[src/rtl/maxpool_2x2_stream_pkg.sv]
// Shared types and constants for the 2x2 max-pooling stream stage.
package maxpool_2x2_stream_pkg;

    typedef logic signed [7:0] pixel_t;

    // Smallest int8 value; the identity element of a signed max.
    localparam pixel_t PIX_MIN           = pixel_t'(-128);
    localparam int     MAX_WIDTH_DEFAULT = 416;

    typedef enum logic [1:0] {
        IDLE,
        EVEN_ROW,
        ODD_ROW
    } pool_state_t;

    // Signed maximum of two pixels.
    function automatic pixel_t pix_max(input pixel_t a, input pixel_t b);
        return (a > b) ? a : b;
    endfunction

endpackage

[src/rtl/maxpool_2x2_stream_line_buffer.sv]
// pool_line_buffer: simple dual-port RAM holding the pairwise maxima of
// an even row. One write port, one registered read port, both on clk.
module pool_line_buffer #(
    parameter int DEPTH  = 208,
    parameter int ADDR_W = 8
) (
    input  logic              clk,
    input  logic              we,
    input  logic [ADDR_W-1:0] waddr,
    input  logic [7:0]        wdata,
    input  logic              re,
    input  logic [ADDR_W-1:0] raddr,
    output logic [7:0]        rdata
);

    logic [7:0] mem [DEPTH];

    // Write port plus registered read; rdata holds its value until the next read.
    // NOTE: no reset on the array or its read register -- a reset would stop the
    // tools from mapping this onto RAM, and stale contents are never consumed
    // before being rewritten. Non-blocking assignments keep every register
    // updating from pre-edge values, so simulation matches the synthesized flops.
    always_ff @(posedge clk) begin
        if (we) begin
            mem[waddr] <= wdata;
        end
        if (re) begin
            rdata <= mem[raddr];
        end
    end

endmodule

[src/rtl/maxpool_2x2_stream.sv]
// maxpool_2x2_stream: 2x2 / stride-2 signed int8 max pooling over a raster
// stream, one channel plane at a time. Pairwise maxima of each even row are
// parked in a half-width line buffer and combined with the following odd row.
// Optional feature: define MAXPOOL_BYPASS_EN to add a 'bypass' input, latched
// at start, that passes every accepted pixel straight through.
module maxpool_2x2_stream
    import maxpool_2x2_stream_pkg::*;
#(
    parameter int MAX_WIDTH = MAX_WIDTH_DEFAULT,
    parameter int DIM_W     = 9
) (
    input  logic             clk,
    input  logic             rst,
    input  logic             start,
    input  logic [DIM_W-1:0] img_width,
    input  logic [DIM_W-1:0] img_height,
`ifdef MAXPOOL_BYPASS_EN
    input  logic             bypass,
`endif
    input  logic [7:0]       data_in,
    input  logic             valid_in,
    output logic [7:0]       data_out,
    output logic             valid_out,
    output logic             busy,
    output logic             frame_done
);

    localparam int LB_DEPTH  = MAX_WIDTH / 2;
    localparam int LB_ADDR_W = (LB_DEPTH > 1) ? $clog2(LB_DEPTH) : 1;

    pool_state_t          state_q, state_d;
    logic [DIM_W-1:0]     col_q, row_q, width_q, height_q;
    pixel_t               held_q;
    logic                 bypass_q;

    logic                 accept, last_col, last_row, odd_col;
    logic                 lb_we, lb_re, pool_fire, pass_fire;
    logic [LB_ADDR_W-1:0] lb_addr;
    pixel_t               pair_max, pool_max, lb_rdata;
    logic [7:0]           lb_rdata_raw;

    // A start always wins over a same-cycle pixel; IDLE ignores pixels.
    assign accept   = valid_in && !start && (state_q != IDLE);
    assign last_col = (col_q == width_q - DIM_W'(1));
    assign last_row = (row_q == height_q - DIM_W'(1));
    assign odd_col  = col_q[0];
    assign busy     = (state_q != IDLE);

    assign lb_addr  = LB_ADDR_W'(col_q >> 1);
    assign lb_rdata = pixel_t'(lb_rdata_raw);
    assign pair_max = pix_max(held_q, pixel_t'(data_in));
    assign pool_max = pix_max(pair_max, lb_rdata);

`ifdef MAXPOOL_BYPASS_EN
    // Bypass mode is fixed for the whole plane.
    always_ff @(posedge clk) begin
        if (rst) begin
            bypass_q <= 1'b0;
        end else if (start) begin
            bypass_q <= bypass;
        end
    end
`else
    assign bypass_q = 1'b0;
`endif

    // State register.
    always_ff @(posedge clk) begin
        if (rst) begin
            state_q <= IDLE;
        end else begin
            state_q <= state_d;
        end
    end

    // Next state: start (re)arms a plane; row ends toggle parity; last pixel ends it.
    always_comb begin
        state_d = state_q;
        if (start) begin
            state_d = EVEN_ROW;
        end else if (accept && last_col) begin
            if (last_row) begin
                state_d = IDLE;
            end else if (state_q == EVEN_ROW) begin
                state_d = ODD_ROW;
            end else begin
                state_d = EVEN_ROW;
            end
        end
    end

    // Datapath strobes decoded from state, column parity and the accept.
    // NOTE: every signal gets a default before the branches, so no path leaves
    // one unassigned and no latch is inferred.
    always_comb begin
        lb_we     = 1'b0;
        lb_re     = 1'b0;
        pool_fire = 1'b0;
        pass_fire = 1'b0;
        if (accept) begin
            if (bypass_q) begin
                pass_fire = 1'b1;
            end else if (state_q == EVEN_ROW) begin
                lb_we = odd_col;
            end else if (state_q == ODD_ROW) begin
                lb_re     = !odd_col;
                pool_fire = odd_col;
            end
        end
    end

    // Geometry latch and raster position counters.
    always_ff @(posedge clk) begin
        if (rst) begin
            col_q    <= '0;
            row_q    <= '0;
            width_q  <= '0;
            height_q <= '0;
        end else if (start) begin
            col_q    <= '0;
            row_q    <= '0;
            width_q  <= img_width;
            height_q <= img_height;
        end else if (accept) begin
            if (last_col) begin
                col_q <= '0;
                row_q <= last_row ? '0 : row_q + DIM_W'(1);
            end else begin
                col_q <= col_q + DIM_W'(1);
            end
        end
    end

    // Even-column pixel is held until its odd-column partner arrives.
    always_ff @(posedge clk) begin
        if (rst) begin
            held_q <= PIX_MIN;
        end else if (accept && !odd_col) begin
            held_q <= pixel_t'(data_in);
        end
    end

    // Registered outputs: pooled result or bypassed pixel, and the plane-end pulse.
    always_ff @(posedge clk) begin
        if (rst) begin
            data_out   <= '0;
            valid_out  <= 1'b0;
            frame_done <= 1'b0;
        end else begin
            valid_out  <= pool_fire || pass_fire;
            frame_done <= accept && last_col && last_row;
            if (pool_fire) begin
                data_out <= pool_max;
            end else if (pass_fire) begin
                data_out <= data_in;
            end
        end
    end

    pool_line_buffer #(
        .DEPTH  (LB_DEPTH),
        .ADDR_W (LB_ADDR_W)
    ) u_line_buffer (
        .clk   (clk),
        .we    (lb_we),
        .waddr (lb_addr),
        .wdata (pair_max),
        .re    (lb_re),
        .raddr (lb_addr),
        .rdata (lb_rdata_raw)
    );

endmodule
[config.mk]
export PLATFORM = ihp-sg13g2
export DESIGN_NAME = maxpool_2x2_stream
export DESIGN_NICKNAME = d
export VERILOG_FILES = /design/src/rtl/maxpool_2x2_stream_pkg.sv /design/src/rtl/maxpool_2x2_stream_line_buffer.sv /design/src/rtl/maxpool_2x2_stream.sv
export SDC_FILE = /design/constraint.sdc
export NUM_CORES = 2
export LEC_CHECK = 0
export BUFFER_PORTS_ARGS = -buffer_cell sg13g2_buf_4
export CAP_MARGIN = 20
export CELL_PAD_IN_SITES_DETAIL_PLACEMENT = 0
export CELL_PAD_IN_SITES_GLOBAL_PLACEMENT = 1
export CORE_MARGIN = 18
export CORE_UTILIZATION = 55
export CTS_CLUSTER_SIZE = 8
export DETAILED_ROUTE_END_ITERATION = 8
export MAX_ROUTING_LAYER = Metal4
export PLACE_DENSITY = 0.9
export SLEW_MARGIN = 20
export SYNTH_ARGS = -nofsm -noshare
export SYNTH_HDL_FRONTEND = slang
export SYNTH_HIERARCHICAL = 1
export SYNTH_SLANG_ARGS = --single-unit
[constraint.sdc]
create_clock -name clk -period 2.4 [get_ports clk]
set_input_delay 0.24 -clock clk [delete_from_list [all_inputs] [get_ports clk]]
set_output_delay 0.24 -clock clk [all_outputs]
set_load 0.05 [all_outputs]
; Yosys cells after proc, flatten, opt, wreduce, memory -nomap -nowiden
; Memory sizes are Yosys's and may differ from the RTL's. A register that Yosys moved wholly into a read port is not among the register bits.
; Index checks and enable logic that the tools add are counted.
[totals]
regBits = 56
ramBits = 1664
output_inout_bits = 11
memories = 1
[mem_list]
columns = name, depth, word_bits, read_ports, rd_ports_with_merged_regs, wr, line_no
row1 = u_line_buffer.mem, 208, 8, 1, 1, 1, maxpool_2x2_stream_line_buffer.sv:16  ; logic [7:0] mem [DEPTH];
[classes]
n_addsub = 4
order_cmp = 2
eq_ne = 4
mux = 19
n_reduce_logical = 11
[op_table]
columns = cell, n
row1 = $mux W8, 3
row2 = $add A9 B1 Y9 const B, 2
row3 = $eq A9 B9 Y1, 2
row4 = $mux W9, 2
row5 = $sub A9 B1 Y9 const B, 2
row6 = $gt A8 B8 Y1, 2
row7 = $mux W1, 12
row8 = $logic_and A1 B1 Y1, 5
row9 = $mux W2, 2
row10 = $reduce_bool A2 Y1, 2
row11 = $eq A2 B1 Y1 const B, 1
row12 = $eq A2 B2 Y1 const B, 1
row13 = $logic_not A1 Y1, 2
row14 = $reduce_and A2 Y1, 1
row15 = $reduce_or A2 Y1, 1

; Depth between registers and ports, before layout
[depth]
word_depth = 6
ltp_mapped = 15
mapped_depth_nobuf = 10

; By module
; Netlist, hierarchy kept.
[by_module_without_submodules]
columns = module, instances, cells_each, area_per_inst_um2, seq_area_each_um2
row1 = pool_line_buffer, 1, 5277, 144666.3, 81909.3
row2 = maxpool_2x2_stream, 1, 463, 6780.0, 2743.4

; Worst setup path before layout
; Ideal clock, no wire load.
[synth_path]
kind = register to register
start = register state_q[0]
end = memory u_line_buffer.mem[203][7]
setup_time_ns = 0.122
arrival_ns = 1.825
required_time_ns = 2.278
path_slack_ns = 0.453
stages_incl_launch_ff = 16
path_buffers = 5
period_less_slack_ns = 1.947
cell_sequence = dfrbpq_1 -> or2_1 -> and2_1 -> buf_1 -> and2_1 -> buf_1 -> inv_1 -> nor2_1 -> inv_1 -> nor3_2 -> nand3_1 -> buf_2 -> buf_4 -> nor2_1 -> buf_2 -> mux2_1
[synth_via]
elab_chain_len = 5
elab_cells_between_ends = 7
[synth_lines]
columns = item, line_no
row1 = "start, declared", maxpool_2x2_stream.sv:31  ; pool_state_t state_q, state_d;
row2 = "start signal, assigned", maxpool_2x2_stream.sv:72  ; state_q <= state_d;
row3 = $reduce_bool A2 Y1, n/a
row4 = named net busy, maxpool_2x2_stream.sv:24  ; output logic busy,
row5 = $logic_and A1 B1 Y1, maxpool_2x2_stream.sv:43  ; assign accept = valid_in && !start && (state_q != IDLE);
row6 = $mux W1, maxpool_2x2_stream.sv:100  ; if (accept) begin
row7 = named net lb_we, maxpool_2x2_stream.sv:37  ; logic lb_we, lb_re, pool_fire, pass_fire;
row8 = $mux W1, maxpool_2x2_stream_line_buffer.sv:24  ; if (we) begin
row9 = $mux W1 (implied by the code), maxpool_2x2_stream_line_buffer.sv:25  ; mem[waddr] <= wdata;
row10 = "end, declared", maxpool_2x2_stream_line_buffer.sv:16
; The timed path passes the listed nets, and every way through them passes these cells.

==> flow_metrics.py <==
metrics = {
    "setup_path": {
        "r2r_cells": 11,
        "cp.arrival_ns": 2.70,
        "reg2reg_slack_ns": 0.03,
        "end_kind": "flop",
        "crit_fanout": 8,
        "r2r_end": "u_line_buffer/rdata[3]$_DFFE_PP_",
        "criticalPathCategory": "flop to flop",
        "reg2reg_from": "col_q[4]$_SDFFE_PP0P_",
        "endpoint": "u_line_buffer/rdata[3]$_DFFE_PP_",
        "path_cells": "buf_2, buf_4, nor2b_1, buf_1, a22oi_1, a21oi_1, or2_1, a22oi_1, a21oi_1, a221oi_1, a21oi_1",
        "slowest_stage": "dfrbpq_1",
        "startpoint": "col_q[4]$_SDFFE_PP0P_",
        "max_stage_delay_ns": 0.36,
        "critPathRequiredTime_ns": 2.72,
        "crit_path_frequent_cell": "a21oi_1",
        "crit_path_start_kind": "flop",
    },
    "timing": {
        "period_needed_ns": 2.37,
        "fin_skew_ns": 0.0189,
        "tightest_slew_ns": 0.547,
        "hold-worst-slack_ns": 0.153,
        "drv_fanout": 1,
        "period_share": 0.989,
        "slew_violations": 0,
        "grt_setup_unrepaired": "yes",
        "max_freq_mhz": 421,
        "finalSetupViolCount": 0,
        "hold_viol_final": 0,
        "slew_headroom": 0.782,
    },
    "clocking": {
        "cts_num_sinks": 1728,
        "clk_pin_slew_ns": 0.02,
        "cts_root_buffer": "buf_16",
        "numCtsBuffers": 265,
        "insertion_delay_ns": 0.45,
        "h-tree-depth": 5,
        "cts_buffer_depth": 4,
        "cts_tree": "built",
    },
    "power": {
        "p_seq_frac": 0.597,
        "power_leakage_uw": 7.25,
        "combPwrFrac": 0.017,
        "p_switching_uw": 9530,
        "p_int_uw": 55800,
        "swShare": 0.146,
        "powerDensity_nw_per_um2": 366,
        "irDropWorstVdd_v": 0.0133,
        "p_clk_frac": 0.385,
    },
    "floorplanning": {
        "boundaryPins": 41,
        "die_area_sq_um": 314000,
        "die_y_microns": 561,
        "n_tap_cell": 0,
        "rows": 138,
        "dieWidth_microns": 561,
        "coreArea_sq_um": 273000,
        "initial_core_util": 0.554,
    },
    "route": {
        "routedWlPerCell_microns": 39.6,
        "avgViaCountPerCell": 6.37,
        "drt-pass1-iter-count": 5,
        "wl_microns": 321000,
        "drc": 0,
        "via_count": 51700,
        "ant_nets": 0,
        "first_iter_violations": 3047,
    },
    "synthesis": {
        "ys_seq_area_frac": 0.559,
        "ys_ff_latch": 1728,
        "syn_inst": 5740,
        "syn_area_sq_um": 151000,
        "avgSynthCellArea_sq_um": 26.4,
        "yosysUniqueCellTypes": 43,
        "ys.flop_type": "dfrbpq_1",
        "synth_warnings": 4,
    },
    "final_layout": {
        "seqCellArea_sq_um": 84700,
        "final_nets": 8133,
        "finish.utilization": 0.652,
        "area_growth_syn_to_layout_pct": 17.8,
        "multi_input_area_sq_um": 58500,
        "drive_gt1_frac": 0.0936,
        "antenna_cells": 0,
        "nFillCells": 11700,
    },
    "placement": {
        "dp_hpwl_microns": 240000,
        "gp_congestion": 0.681,
        "port_buffers": 40,
    },
    "job": {
        "drv_cap": 0,
    },
    "grt": {
        "grt.overflow.total": 0,
        "antenna_found_initial": 1,
        "grt_pass1_wl_microns": 462000,
        "grt_max_degree": 17,
        "grt_use_total": 0.177,
        "grt_pass1_vias": 54700,
    },
    "run_status": {
        "violations": "fanout limit",
        "status": "finished with violations",
    },
    "worst_hold_path": {
        "hold_path.startpoint": "start",
        "worstHoldPathType": "input pin to flop",
    },
}
==> how the worst min path moves through the flow <==
stage,end,depth (start not counted)
after floorplan,height_q[7]$_SDFFE_PP0P_,2
after global placement,data_out[2]$_SDFFE_PP0P_,2
after detailed placement,data_out[2]$_SDFFE_PP0P_,2
after CTS,height_q[6]$_SDFFE_PP0P_,4
after global routing,height_q[6]$_SDFFE_PP0P_,4
final,height_q[6]$_SDFFE_PP0P_,4
==> per-stage QoR <==
stage               power [uW]  setup WS, ns  area, sq um  setup TNS [ns]  instances
finish                   65400        0.0258       178000               0       8109
floorplan                40000         0.453       164000               0       7466
global placement         40400        -0.130       165000          -11.43       7799
CTS                      65300        0.0202       178000               0       8107
detailed placement       40400        -0.105       165000           -7.66       7799
global route             66500       -0.0268       178000         -0.0700       8109
==> sequential cells by signal, summed over array words and instances (netlist names) <==
register / count
col_q: 9
data_out: 8
frame_done: 1
height_q: 9
held_q: 8
row_q: 9
state_q: 2
u_line_buffer/mem: 1664
u_line_buffer/rdata: 8
valid_out: 1
width_q: 9
==> metal layers <==
metal,global-route usage,wire (microns)
Metal5,-,0
Metal4,0.00411,12300
Metal3,0.213,146000
Metal2,0.304,163000
==> cell type report <==
class                           instances  share of cell area
Inverter                               35             0.00115
Timing Repair Buffer                 1027              0.0569
Clock buffer                          273              0.0694
Tie cell                             1728              0.0703
Multi-Input combinational cell       3318               0.328
Sequential cell                      1728               0.475
==> repair_timing <==
item | in CTS | in global routing
hold buffers | 35 | 0
setup buffers | 0 | 2
hold endpoints to repair | 28 | 0
pin swaps | 0 | 5
setup endpoints to repair | 5 | 86
resized for setup | 2 | 13
==> power by group through the flow <==
stage                     Clock, uW  Combinational [uW]  Sequential, uW
after floorplan                   0                 653           39400
after global placement            0                1010           39400
after detailed placement          0                1030           39400
after CTS                     25200                1070           39100
after global routing          26200                1270           39000
final                         25200                1140           39100
==> synthesized netlist by cell type (40+ instances only) <==
library cell	instances	area, sq um
nand2_1	171	1240
mux4_1	424	16200
buf_1	236	1710
buf_8	91	2150
nand3_1	40	363
buf_2	185	1680
mux2_1	1765	32000
buf_4	129	1870
a21oi_1	101	916
o21ai_1	111	1010
nor2_1	264	1920
a22oi_1	43	466
dfrbpq_1	1728	84700
nand2b_1	118	1070
==> critical path, delay by kind of cell, from the launching register on <==
kind / cells / cell delay [ns]
and+or+nand+nor: 2 / 0.25
DFF: 1 / 0.36
buffers and inverters: 3 / 0.60
AOI/OAI and AO/OA: 6 / 1.01
==> placed cells by master, fill, tap and decap left out, types with 24 or more instances in the layout <==
| cell | instances |
|---|---|
| mux2_1 | 1765 |
| tiehi | 1728 |
| dfrbpq_1 | 1726 |
| buf_1 | 543 |
| mux4_1 | 424 |
| buf_16 | 274 |
| buf_2 | 267 |
| nor2_1 | 262 |
| nand2_1 | 168 |
| buf_4 | 121 |
| nand2b_1 | 118 |
| o21ai_1 | 111 |
| a21oi_1 | 101 |
| buf_8 | 60 |
| a22oi_1 | 43 |
| nand3_1 | 40 |
| nor2b_1 | 39 |
| dlygate4sd3_1 | 35 |
| a221oi_1 | 34 |
| and2_1 | 31 |
| inv_1 | 29 |
| nor3_1 | 24 |
==> logic make-up (layout without fill, tap and decap cells) <==
family | Yosys count | after routing | share of synthesized area
multiplexers | 2193 | 2193 | 0.319
flip-flops | 1728 | 1728 | 0.559
AND/OR/NAND/NOR | 793 | 793 | 0.0442
buffers and inverters | 692 | 1335 | 0.0551
AO/OA/AOI/OAI | 300 | 300 | 0.0200
XOR/XNOR | 32 | 32 | 0.00307
other | 2 | 1728 | 0.0000958
Note: power is estimated with default switching activity, not from simulation.
